File: src/rtl/if_stage.sv
// -----------------------------------------------------------------------------
// if_stage -- instruction-fetch stage of the 8-bit RISC pipeline.
//
// Holds the program counter, requests words from instruction ROM through a
// valid handshake and captures them into the IF/ID register that feeds the
// opcode decoder.  A one-entry skid buffer catches a word that arrives while
// the decoder is stalled, so no instruction is lost or duplicated.  Whenever
// no real instruction is available, IF/ID carries a NOP bubble.
//
// Ports:
//   clk          in   rising-edge clock
//   rst          in   synchronous, active-high reset
//   imem_req     out  fetch request to instruction ROM (registered)
//   imem_addr    out  fetch address, equal to the program counter
//   imem_rdata   in   returned instruction word
//   imem_valid   in   imem_rdata valid for imem_addr; sampled only while imem_req=1
//   stall        in   downstream cannot accept a new instruction
//   redirect     in   taken branch/jump: flush and reload the PC
//   redirect_pc  in   new PC when redirect=1
//   if_id_instr  out  registered instruction to decode
//   if_id_pc     out  PC of if_id_instr
//   if_id_valid  out  1 = real fetched instruction, 0 = bubble
//   opcode       out  top five bits of if_id_instr, straight from the register
// -----------------------------------------------------------------------------
module if_stage #(
    parameter int              ADDR_W     = 8,
    parameter int              INSTR_W    = 16,
    parameter logic [ADDR_W-1:0] RESET_PC = {ADDR_W{1'b0}},
    parameter logic [4:0]      NOP_OPCODE = 5'b00101
) (
    input  logic               clk,
    input  logic               rst,
    output logic               imem_req,
    output logic [ADDR_W-1:0]  imem_addr,
    input  logic [INSTR_W-1:0] imem_rdata,
    input  logic               imem_valid,
    input  logic               stall,
    input  logic               redirect,
    input  logic [ADDR_W-1:0]  redirect_pc,
    output logic [INSTR_W-1:0] if_id_instr,
    output logic [ADDR_W-1:0]  if_id_pc,
    output logic               if_id_valid,
    output logic [4:0]         opcode
);

    localparam logic [INSTR_W-1:0] BUBBLE_WORD = {NOP_OPCODE, {(INSTR_W-5){1'b0}}};
    localparam logic [ADDR_W-1:0]  PC_ONE      = {{(ADDR_W-1){1'b0}}, 1'b1};

    typedef enum logic [0:0] {
        ST_FETCH = 1'b0,
        ST_HOLD  = 1'b1
    } state_t;

    state_t               r_state;
    logic                 r_req;
    logic [ADDR_W-1:0]    r_pc;
    logic [INSTR_W-1:0]   r_skid;
    logic [ADDR_W-1:0]    r_skid_pc;
    logic [INSTR_W-1:0]   r_if_id_instr;
    logic [ADDR_W-1:0]    r_if_id_pc;
    logic                 r_if_id_valid;
    logic                 w_resp;

    // A response only counts while the request is actually on the bus; this
    // also ignores imem_valid in the first cycle after reset, before the
    // registered request has risen.
    assign w_resp = r_req & imem_valid;

    // Fetch FSM, program counter, skid buffer and IF/ID register.
    always_ff @(posedge clk) begin
        if (rst) begin
            r_state       <= ST_FETCH;
            r_req         <= 1'b0;
            r_pc          <= RESET_PC;
            r_skid        <= BUBBLE_WORD;
            r_skid_pc     <= {ADDR_W{1'b0}};
            r_if_id_instr <= BUBBLE_WORD;
            r_if_id_pc    <= {ADDR_W{1'b0}};
            r_if_id_valid <= 1'b0;
        end else if (redirect) begin
            // Flush wins over stall; any response in this cycle belongs to
            // the old path and is dropped together with the skid entry.
            r_state       <= ST_FETCH;
            r_req         <= 1'b1;
            r_pc          <= redirect_pc;
            r_skid        <= BUBBLE_WORD;
            r_skid_pc     <= {ADDR_W{1'b0}};
            r_if_id_instr <= BUBBLE_WORD;
            r_if_id_valid <= 1'b0;
        end else begin
            case (r_state)
                ST_FETCH: begin
                    if (w_resp && !stall) begin
                        r_if_id_instr <= imem_rdata;
                        r_if_id_pc    <= r_pc;
                        r_if_id_valid <= 1'b1;
                        r_pc          <= r_pc + PC_ONE;
                        r_req         <= 1'b1;
                    end else if (w_resp && stall) begin
                        // Park the word; the PC still points at it so the
                        // HOLD release can advance exactly once.
                        r_skid    <= imem_rdata;
                        r_skid_pc <= r_pc;
                        r_state   <= ST_HOLD;
                        r_req     <= 1'b0;
                    end else if (!stall) begin
                        r_if_id_instr <= BUBBLE_WORD;
                        r_if_id_valid <= 1'b0;
                        r_req         <= 1'b1;
                    end else begin
                        r_req <= 1'b1;
                    end
                end
                ST_HOLD: begin
                    if (!stall) begin
                        r_if_id_instr <= r_skid;
                        r_if_id_pc    <= r_skid_pc;
                        r_if_id_valid <= 1'b1;
                        r_pc          <= r_pc + PC_ONE;
                        r_state       <= ST_FETCH;
                        r_req         <= 1'b1;
                    end else begin
                        r_req <= 1'b0;
                    end
                end
                default: begin
                    r_state       <= ST_FETCH;
                    r_req         <= 1'b1;
                    r_if_id_instr <= BUBBLE_WORD;
                    r_if_id_valid <= 1'b0;
                end
            endcase
        end
    end

    assign imem_req    = r_req;
    assign imem_addr   = r_pc;
    assign if_id_instr = r_if_id_instr;
    assign if_id_pc    = r_if_id_pc;
    assign if_id_valid = r_if_id_valid;
    assign opcode      = r_if_id_instr[INSTR_W-1 -: 5];

endmodule

File: config.mk
export PLATFORM = asap7
export DESIGN_NAME = if_stage
export DESIGN_NICKNAME = d
export VERILOG_FILES = /design/src/rtl/if_stage.sv
export SDC_FILE = /design/constraint.sdc
export NUM_CORES = 1
export LEC_CHECK = 0
export BUFFER_PORTS_ARGS = -buffer_cell BUFx2_ASAP7_75t_R
export CORE_ASPECT_RATIO = 0.8
export CORE_MARGIN = 2
export CORE_UTILIZATION = 35
export CORNER = BC
export DETAILED_ROUTE_END_ITERATION = 12
export GPL_TIMING_DRIVEN = 0
export HOLD_SLACK_MARGIN = 10.0
export MAX_ROUTING_LAYER = M5
export PLACE_DENSITY_LB_ADDON = 0.2
export RECOVER_POWER = 100
export SLEW_MARGIN = 30
export SYNTH_ARGS = -nofsm -noshare
export SYNTH_HDL_FRONTEND = slang
export SYNTH_SLANG_ARGS = --single-unit
File: constraint.sdc
# times in ps, capacitances in fF
create_clock -name clk -period 505 [get_ports clk]
set_input_delay 25.25 -clock clk [delete_from_list [all_inputs] [get_ports clk]]
set_output_delay 25.25 -clock clk [all_outputs]
set_load 2 [all_outputs]
After elaboration in Yosys (flattened, before gate mapping)
Index checks and enable logic that the tools add are counted.
{"block": "word_totals", "register_bits": 59, "in_bits": 29, "out_inout_bits": 39, "elab_cells": 53}
{"block": "classes", "n_addsub": 1, "eq_ne": 6, "mux": 26, "bitwise": 4, "n_reduce_logical": 8}
{"operator": "2-to-1 mux 16 bit", "count": 4}
{"operator": "2-to-1 mux 8 bit", "count": 5}
{"operator": "case mux 16 bit (2 select lines)", "count": 1}
{"operator": "case mux 8 bit (2 select lines)", "count": 2}
{"operator": "!= test 3 bit, second input constant", "count": 4}
{"operator": "2-to-1 mux 1 bit", "count": 11}
{"operator": "AND reduction 3 bit", "count": 3}
{"operator": "adder 8 x 1 -> 8 bit, second input constant", "count": 1}
{"operator": "case mux 1 bit (2 select lines)", "count": 3}
{"operator": "!= test 2 bit, second input constant", "count": 2}
{"operator": "NOT 1 bit", "count": 3}
{"operator": "logical AND 1 bit", "count": 2}
{"operator": "AND reduction 2 bit", "count": 1}
{"operator": "OR reduction 2 bit", "count": 1}
{"operator": "AND 1 bit", "count": 1}
{"operator": "zero test 1 bit", "count": 1}

Longest topological paths before layout
Gate-level depths: netlist (run 1).
{"block": "depth", "ltp_word": 6, "mapped_depth": 7, "mapped_depth_nobuf": 5}

Least setup slack after synthesis (run 1)
Ideal clock, no wire load.
{"block": "synth_path", "path_type": "reg-to-reg", "startpoint": "reg r_state", "endpoint": "reg r_if_id_pc[5], in the netlist if_id_pc[5]", "setup_ps": 15.2, "arrival_time_ps": 153.1, "required_ps": 489.8, "setup_slack_ps": 336.7, "path_stages_with_launch": 8, "cell_sequence": "DFFHQNx1 BUFx6f OA21x2 OR3x1 BUFx6f BUFx6f NAND2x1 OA211x2"}
{"block": "synth_via", "elab_chain_len": 3, "elab_cells_between_ends": 5, "cone_classes": "eq/ne (2); mux (1); bitwise (1); reduce/logical (1)"}
{"element": "from (decl)", "line_no": "54", "source": "state_t r_state;"}
{"element": "from (signal assigned)", "line_no": "72", "source": "r_state <= ST_FETCH;"}
{"element": "from (signal assigned)", "line_no": "83", "source": "r_state <= ST_FETCH;"}
{"element": "from (signal assigned)", "line_no": "104", "source": "r_state <= ST_HOLD;"}
{"element": "NOT 1 bit (no line)"}
{"element": "!= test 2 bit (no line)"}
{"element": "AND reduction 3 bit (no line)"}
{"element": "to (signal assigned)", "line_no": "78", "source": "r_if_id_pc <= {ADDR_W{1'b0}};"}
{"element": "to (signal assigned)", "line_no": "95", "source": "r_if_id_pc <= r_pc;"}
{"element": "to (signal assigned)", "line_no": "117", "source": "r_if_id_pc <= r_skid_pc;"}
{"element": "to (decl)", "line_no": "60", "source": "logic [ADDR_W-1:0] r_if_id_pc;"}
Parallel ways exist; a longest one is shown, timed or not.
A chain may end at the register's enable or synchronous reset.

Worst setup path after layout (run 1)
{"block": "layout_path", "startpoint": "reg r_state", "endpoint": "reg r_skid[6]"}
{"block": "layout_via", "elab_chain_len": 2}
{"element": "NOT 1 bit (no line)"}
{"element": "AND reduction 3 bit (no line)"}
{"element": "to (signal assigned)", "line_no": "102", "source": "r_skid <= imem_rdata;"}
{"element": "to (decl)", "line_no": "57", "source": "logic [INSTR_W-1:0] r_skid;"}
Every way passes these cells.

==> impl_metrics.yaml, run 1 <==
run_status:
  status: "finished, final reports clean"
setup_path:
  crit_required_ps: 549
  reg2reg_depth: 6
  critPathCaptureType: "register"
  critPathKind: "register to register"
  cp-start-kind: "register"
  timing.rr.start: "r_state"
  worstPathArrival_ps: 261
  rrSetupSlack_ps: 287
  crit_path_max_fanout: 10
  r2r-end: "r_skid[6]"
drt:
  viasPerCell: 6.199
  routed_wl_um: 906
  drtIter0Drc: 138
  drtPass1Iterations: 3
  vias: 3019
  wl_m4_um: 74
  final_antenna_net_count: 0
  wire_per_inst_um: 1.860
  drc_errors: 0
  dr_wl_m3_um: 381
  wl_m2_um: 389
logic_synthesis:
  syn_inst: 300
  ys_types: 28
  synth_comb_area_leader: "compound AO/OA/AOI/OAI gates"
  synthXorXnorAreaFrac_pct: 2.086
  synthArstFlopShare_pct: 0
  yosysMostFrequentCell: "DFFHQNx1"
  synth_area_um2: 39.15
  synthAdderAreaFrac_pct: 0
  synth_area_leaders: "DFFHQNx1 44%, OA211x2 14%, NAND2x1 7.4%, INVx1 6.1%, AO221x1 6.0%"
  synth_top_area_share_pct: 43.95
  synth_seq_cells: 59
  synth_simple_gate_area_share_pct: 15.57
  synth-compound-area-share_pct: 26.03
  yosysSeqAreaShare_pct: 43.95
  synth_top_cell_by_area: "DFFHQNx1"
  syn_nets: 329
  synth_ff_type: "DFFHQNx1"
  synth.avg_cell_area_um2: 0.1305
  yosys_warnings: 1
  ys_top_cells_by_count: "59 x DFFHQNx1, 55 x INVx1, 48 x OA211x2"
layout:
  regArea_um2: 17.20
  fin_nets: 443
  antenna_cells: 0
  fill_cells: 624
  syn2layout_area_growth_pct: 28.68
  fin_util_pct: 46.61
  drive_gt1_share_pct: 49.64
  design_area_um2: 50.37
  multi_input_area_um2: 17.10
die:
  die_w_um: 15.82
  rows: 34
  dieHeight_um: 13.46
  core_area_um2: 108.1
  die-area_um2: 213.0
  boundaryPins: 68
  start_util_pct: 36.22
sta:
  hold_ws_ps: 11.53
  drv_slew: 0
  worst_slew_pin_slew_ps: 45.66
  max_clock_freq_ghz: 4.597
  fin_setup_tns_ps: 0
  hold_viol_final: 0
  finClkSkew_ps: 2.108
  finalWorstSetupSlack_ps: 287.5
  relSlewSlack_pct: 85.73
  period_minus_slack_ps: 217.5
  min_period_over_period_pct: 43.08
  rsz0062_at_grt: "no"
  setup_viol: 0
placement:
  post_dp_cell_area_um2: 46.01
  port_buffers: 67
  dp_hpwl_um: 678.4
  dp_slack_ps: 326.7
  place.gp.congestion: 0.5790
clocking:
  ctsResizeCount: 0
  cts-root-buf: "BUFx4"
  h-tree-depth: 3
  cts_buffers: 9
  cts_sinks: 59
  cts_tree: "built"
  clk_latency_ps: 45
  path_clk_slew_ps: 16
  clk_path_buf_depth: 2
min_path:
  hold_end: "imem_req"
  min_from: "rst"
  hold_class: "input pin to register"
  hold_depth: 4
global_routing:
  grt.total_usage_pct: 6.788
  grt_max_degree: 12
  grt_pass1_vias: 2910
  overflow: 0
  grt_pass1_wl_um: 1413
flow_run:
  cap_violations: 0
power:
  p_comb_share_pct: 13.7
  p_switching_mw: 0.1043
  cell_internal_pwr_mw: 0.3173
  p_per_area_nw_per_um2: 8371
  clkPwrFrac_pct: 41.8
  seqPwrFrac_pct: 44.4
  p_sw_share_pct: 24.73
  vdd_drop_max_uv: 2167
  leakage_nw: 30.62
[worst max-delay path, cell delays in order (launching register included)]
cell and delay, ps:
DFFHQNx1 36, BUFx2 27, INVx1 27, OR4x1 36, BUFx2 30, BUFx2 29
OA211x2 26
[state kept, by name, indices dropped and copies added (netlist names)]
signal and count:
r_skid 16, if_id_pc 8, if_id_valid 1, if_id_instr 16, r_state 1, r_skid_pc 8
imem_req 1, imem_addr 8
[power by group through the flow]
stage	logic [mW]	registers [mW]	clock network [mW]
2_1_floorplan	0.0369	0.193	0
4_1_cts	0.0580	0.187	0.179
6_report	0.0578	0.187	0.176
5_1_grt	0.0611	0.188	0.184
3_5_place_dp	0.0531	0.194	0
3_3_place_gp	0.0531	0.194	0
[through the flow]
step,total power [mW],cells
2_1_floorplan,0.2301,300
3_3_place_gp,0.2467,435
3_5_place_dp,0.2467,435
4_1_cts,0.4241,478
5_1_grt,0.4329,487
6_report,0.4217,487
[worst max path at each step]
stage	start	to	slack, ps	depth (start not counted)
2_1_floorplan	r_state	if_id_pc[5]	337	7
3_3_place_gp	r_state	if_id_pc[6]	328	7
3_5_place_dp	r_state	if_id_pc[5]	327	7
4_1_cts	imem_addr[0]	imem_addr[6]	327	6
5_1_grt	r_state	r_skid[6]	279	6
6_report	r_state	r_skid[6]	287	6
[per-layer routing]
layer	up-vias	share of wire (%)	GRT usage (%)
M1	1244	-	-
M2	1572	43	11.79
M3	153	42	8.865
M4	50	8.2	2.351
M5	0	6.7	2.742
M6	0	0	-
M7	-	0	-
[cells by family after synthesis]
group	after synthesis
compound gates	86
simple gates	68
flops	59
xor+xnor	5
buf+inv	82
[layout make-up]
class | instances | area share (%)
sequential | 59 | 34.15
multi-input combinational | 159 | 33.95
timing repair buffer | 103 | 14.91
inverter | 57 | 4.978
tap | 68 | 3.936
clock buffer | 13 | 3.849
buffer | 25 | 3.676
clock inverter | 3 | 0.5499
[cells in the final DEF, fill, tap and decap left out, drive strengths merged]
cell    instances
XNOR2           5
AO22            1
AND5            1
OR3             5
NAND2          33
BUF           141
OR5             2
DFFHQN         59
AOI21           2
AO32            1
NOR2           12
OA21            3
OAI21           1
OR2             3
AO21           13
AND2            4
AND4            2
OA211          48
OA31            1
AND3            4
INV            60
OR4             2
AO221          16
[repair_timing]
action / CTS / global route
endpoints found under the hold margin: 23 / 9
setup endpoints to repair: 0 / 0
setup buffers: 0 / 0
hold buffers: 27 / 9
Power figures use the tool's default switching activity.
==> run 2: changes to the inputs <==
- clock period: 505 -> 190 ps (I/O delays scaled with it)
==> run 2 against run 1 <==
Power grew to 2.7 times the previous value. Largest cell class unchanged. Non-clock buffer count is 42 higher. Critical path type unchanged. Clock skew grew 0.056 ps.
==> impl_metrics.yaml, run 2 (synthesis results as in run 1) <==
sta:
  hold_ws_ps: 12.57
  finClkSkew_ps: 2.163
  rsz0062_at_grt: "no"
  setup_viol: 0
  period_minus_slack_ps: 184.0
  max_clock_freq_ghz: 5.434
  hold_viol_final: 0
  min_period_over_period_pct: 96.86
  drv_slew: 0
  fin_setup_tns_ps: 0
  worst_slew_pin_slew_ps: 39.10
  relSlewSlack_pct: 87.78
placement:
  dp_hpwl_um: 678.4
  place.gp.congestion: 0.5790
  port_buffers: 67
setup_path:
  cp-start-kind: "register"
  rrSetupSlack_ps: 6
  critPathCaptureType: "register"
  r2r-end: "r_skid[2]"
  crit_required_ps: 229
  critPathKind: "register to register"
  timing.rr.start: "r_state"
  crit_path_max_fanout: 10
  reg2reg_depth: 7
  worstPathArrival_ps: 223
drt:
  drtIter0Drc: 87
  final_antenna_net_count: 0
  vias: 3197
  routed_wl_um: 931
  drc_errors: 0
  drtPass1Iterations: 4
  viasPerCell: 6.043
  wire_per_inst_um: 1.760
die:
  die-area_um2: 213.0
  rows: 34
  boundaryPins: 68
  core_area_um2: 108.1
  start_util_pct: 36.22
  dieHeight_um: 13.46
  die_w_um: 15.82
flow_run:
  cap_violations: 0
layout:
  syn2layout_area_growth_pct: 37.62
  layout_common_cells: "161 x BUFx2, 58 x DFFHQNx1, 55 x INVx1"
  final_common_cell: "BUFx2"
  drive_gt1_share_pct: 54.66
  fin_nets: 485
  multi_input_area_um2: 17.10
  fill_cells: 609
  regArea_um2: 17.22
  antenna_cells: 0
clocking:
  cts-root-buf: "BUFx4"
  cts_tree: "built"
  clk_latency_ps: 46
  cts_buffers: 9
  cts_sinks: 59
  h-tree-depth: 3
  clk_path_buf_depth: 2
  path_clk_slew_ps: 16
global_routing:
  grt_pass1_wl_um: 1473
  overflow: 0
  grt_max_degree: 12
  grt.total_usage_pct: 7.021
  grt_pass1_vias: 3109
min_path:
  hold_depth: 5
  hold_end: "imem_addr[7]"
  hold_class: "input pin to register"
  min_from: "redirect_pc[7]"
run_status:
  status: "finished, final reports clean"
power:
  leakage_nw: 33.92
  p_per_area_nw_per_um2: 21160
  vdd_drop_max_uv: 6010
==> run 2: changes by cell type in the layout (fill, tap and decap cells not counted) <==
| cell | before | now |
|---|---|---|
| BUFx2 | 126 | 161 |
| BUFx3 | 2 | 4 |
| BUFx6f | 0 | 5 |
| DFFHQNx1 | 59 | 58 |
| DFFHQNx2 | 0 | 1 |
| INVx1 | 56 | 55 |
| INVx3 | 1 | 2 |
==> run 2: how the worst max path moves through the flow <==
stage | from | endpoint | slack, ps | cells past startpoint
2_1_floorplan | r_state | if_id_pc[5] | 22 | 7
3_3_place_gp | r_state | if_id_pc[6] | 13 | 7
3_5_place_dp | r_state | if_id_pc[5] | 12 | 7
4_1_cts | imem_addr[0] | imem_addr[7] | 6 | 6
5_1_grt | imem_addr[0] | imem_addr[7] | 0.3 | 6
6_report | r_state | r_skid[2] | 6 | 7
==> run 2: metrics by stage <==
| step | power (mW) | cells | instance area, um^2 | setup WS, ps | utilization [%] |
|---|---|---|---|---|---|
| after floorplan | 0.6116 | 300 | 39.15 | 21.68 | - |
| after global placement | 0.6555 | 435 | 46.01 | 12.50 | 42.58 |
| after detailed placement | 0.6558 | 435 | 46.01 | 11.70 | 42.58 |
| after CTS | 1.145 | 526 | 53.70 | 6.276 | 49.69 |
| after global routing | 1.169 | 529 | 53.87 | 0.2535 | 49.85 |
| final | 1.140 | 529 | 53.87 | 5.970 | 49.85 |
==> run 2: routing by layer <==
layer / up-vias / wire, um / track usage (%)
M7: - / 0 / -
M6: 0 / 0 / -
M5: 0 / 60 / 2.645
M4: 52 / 78 / 2.202
M3: 158 / 393 / 9.465
M2: 1659 / 399 / 12.22
M1: 1328 / - / -
==> run 2: timing repair <==
action	in CTS	in global routing
endpoints found under the setup margin	0	3
hold buffers	75	1
resized for setup	0	1
hold endpoints to repair	42	1
setup buffers	0	2
==> run 2: layout make-up <==
cell class              instances  share of cell area, %
well taps                      68                  3.681
plain buffers                  25                  4.114
clock inverters                 3                 0.5142
multi-input cells             159                  31.75
inverters                      57                  4.709
clock buffers                  13                  3.599
repair buffers                145                  19.68
flip-flops and latches         59                  31.96
==> run 2: critical path: stages, from the launching register on <==
cell      delay (ps)
DFFHQNx1          40
BUFx6f            19
INVx3             11
OR4x1             35
BUFx3             26
NAND2x1           11
OA211x2           20
BUFx2             13
==> run 2: report_power, final <==
group / switching (mW) / leakage (nW) / internal [mW] / total, mW
clock: 0.193 / 1.90 / 0.277 / 0.470
sequential: 0.0113 / 9.54 / 0.487 / 0.498
combinational: 0.0778 / 22.5 / 0.0938 / 0.172
total: 0.283 / 33.9 / 0.857 / 1.14
==> run 3: changes to the inputs <==
- CTS_BUF_LIST: unset -> BUFx16f_ASAP7_75t_R
==> run 3 against run 2 <==
Via count shrank 4.7%. Largest power group is now the clock network. Fmax increased by 1.7%. Flip-flop and latch count is the same. Clock power increased by 57%. Core utilization down 0.82 points. Power grew 23%. Clock-buffer cell count decreased by 3. Routed wire length decreased by 1.5%.
==> impl_metrics.yaml, run 3 (synthesis results as in run 1) <==
run_status:
  status: "finished, final reports clean"
layout:
  fill_cells: 611
  fin_util_pct: 49.03
  syn2layout_area_growth_pct: 35.35
  finalNonFillerCells: 498
  final_common_cell: "BUFx2"
  fin_nets: 454
  layout_common_cells: "134 x BUFx2, 59 x DFFHQNx1, 55 x INVx1"
  antenna_cells: 0
  drive_gt1_share_pct: 51.16
min_path:
  min_from: "redirect_pc[6]"
  hold_end: "imem_addr[6]"
  hold_depth: 5
  hold_class: "input pin to register"
drt:
  routed_wl_um: 917
  drc_errors: 0
  viasPerCell: 6.118
  drtIter0Drc: 128
  wire_per_inst_um: 1.841
  final_antenna_net_count: 0
  drtPass1Iterations: 4
  vias: 3047
setup_path:
  reg2reg_depth: 6
  cp_slowest_cell: "DFFHQNx1"
  critPathKind: "register to register"
  critPathCaptureType: "register"
  cp_num_buf_inv: 1
  crit_path_max_fanout: 6
  r2r-end: "imem_addr[6]"
  crit_required_ps: 217
  cp-start-kind: "register"
  timing.rr.start: "imem_addr[0]"
  slowest_delay_ps: 48
  path_cells: "OR5x1 > OR2x2 > OA31x2 > OR3x1 > AOI21x1 > BUFx2"
  rrSetupSlack_ps: 9
  cp_top_family: "simple AND/OR/NAND/NOR gates"
  worstPathArrival_ps: 208
clocking:
  clk_latency_ps: 39
  path_clk_slew_ps: 8
  cts_sinks: 59
  cts-root-buf: "BUFx16f"
  cts_buffers: 9
  cts_tree: "built"
  h-tree-depth: 3
  clk_path_buf_depth: 2
global_routing:
  grt_pass1_vias: 2994
  grt_max_degree: 12
  grt_pass1_wl_um: 1455
  grt.total_usage_pct: 6.991
  overflow: 0
sta:
  max_clock_freq_ghz: 5.528
  drv_slew: 0
  worst_slew_pin_slew_ps: 42.77
  rsz0062_at_grt: "no"
  min_period_over_period_pct: 95.21
  relSlewSlack_pct: 86.63
  setup_viol: 0
  hold_viol_final: 0
  finClkSkew_ps: 5.158
  fin_setup_tns_ps: 0
  period_minus_slack_ps: 180.9
die:
  die-area_um2: 213.0
  core_area_um2: 108.1
  rows: 34
  start_util_pct: 36.22
  dieHeight_um: 13.46
  die_w_um: 15.82
  boundaryPins: 68
power:
  leakage_nw: 33.63
  p_per_area_nw_per_um2: 26450
  vdd_drop_max_uv: 8931
placement:
  port_buffers: 67
  place.gp.congestion: 0.5790
  dp_hpwl_um: 678.4
  placed_cells: 435
flow_run:
  cap_violations: 0
[run 3: cell count changes in the layout (fill, tap and decap cells not counted), moves of 2 or more]
cell     previous run  this run
BUFx12              2         0
BUFx16f             0        10
BUFx2             161       134
BUFx3               4         0
BUFx4               9         0
INVx2               1         4
[run 3: worst max path at each step]
| stage | cells after the start | start | endpoint | slack (ps) |
|---|---|---|---|---|
| 2_1_floorplan | 7 | r_state | if_id_pc[5] | 22 |
| 3_3_place_gp | 7 | r_state | if_id_pc[6] | 13 |
| 3_5_place_dp | 7 | r_state | if_id_pc[5] | 12 |
| 4_1_cts | 6 | imem_addr[0] | imem_addr[6] | 11 |
| 5_1_grt | 6 | imem_addr[0] | imem_addr[6] | 3 |
| 6_report | 6 | imem_addr[0] | imem_addr[6] | 9 |
[run 3: per-stage QoR]
step	hold WS [ps]	cell area [um^2]	power (mW)	setup slack (ps)
after floorplan	4.234	39.15	0.6116	21.68
after global placement	21.03	46.01	0.6555	12.50
after detailed placement	21.12	46.01	0.6558	11.70
after CTS	10.45	53.03	1.409	10.89
after global routing	10.42	52.98	1.433	2.596
final	9.077	52.98	1.401	9.094
[run 3: layout make-up]
class	count	area, um^2	share of cell area, %
buffer	25	2.187	4.128
clock buffer	10	3.208	6.054
clock inverter	6	0.4520	0.8531
inverter	57	2.537	4.788
multi-input combinational	159	17.10	32.28
sequential	59	17.20	32.47
tap	68	1.983	3.742
timing repair buffer	114	8.311	15.69
[run 3: worst register-to-register path, delay by kind of cell (launching register included)]
kind	cells	stage delay (ps)
simple gates	3	83
flops	1	48
compound gates	2	25
buf+inv	1	13
[run 3: power by group]
part	leakage (nW)	internal (mW)	total (mW)	switching (mW)
Combinational	20.6	0.0854	0.161	0.0754
Sequential	9.50	0.493	0.504	0.0113
Clock	3.57	0.491	0.736	0.245
Total	33.6	1.07	1.40	0.332
[run 3: repair_timing]
action,CTS,global route
setup buffers,0,0
endpoints found under the hold margin,23,1
gates resized for setup,0,0
hold buffers,46,1
[run 3: layer usage]
layer  track usage (%)  up-vias  wire, um
M1                   -     1266         -
M2               12.11     1573       385
M3               9.322      161       392
M4               2.482       47        80
M5               2.549        0        59
M6                   -        0         0
M7                   -        -         0
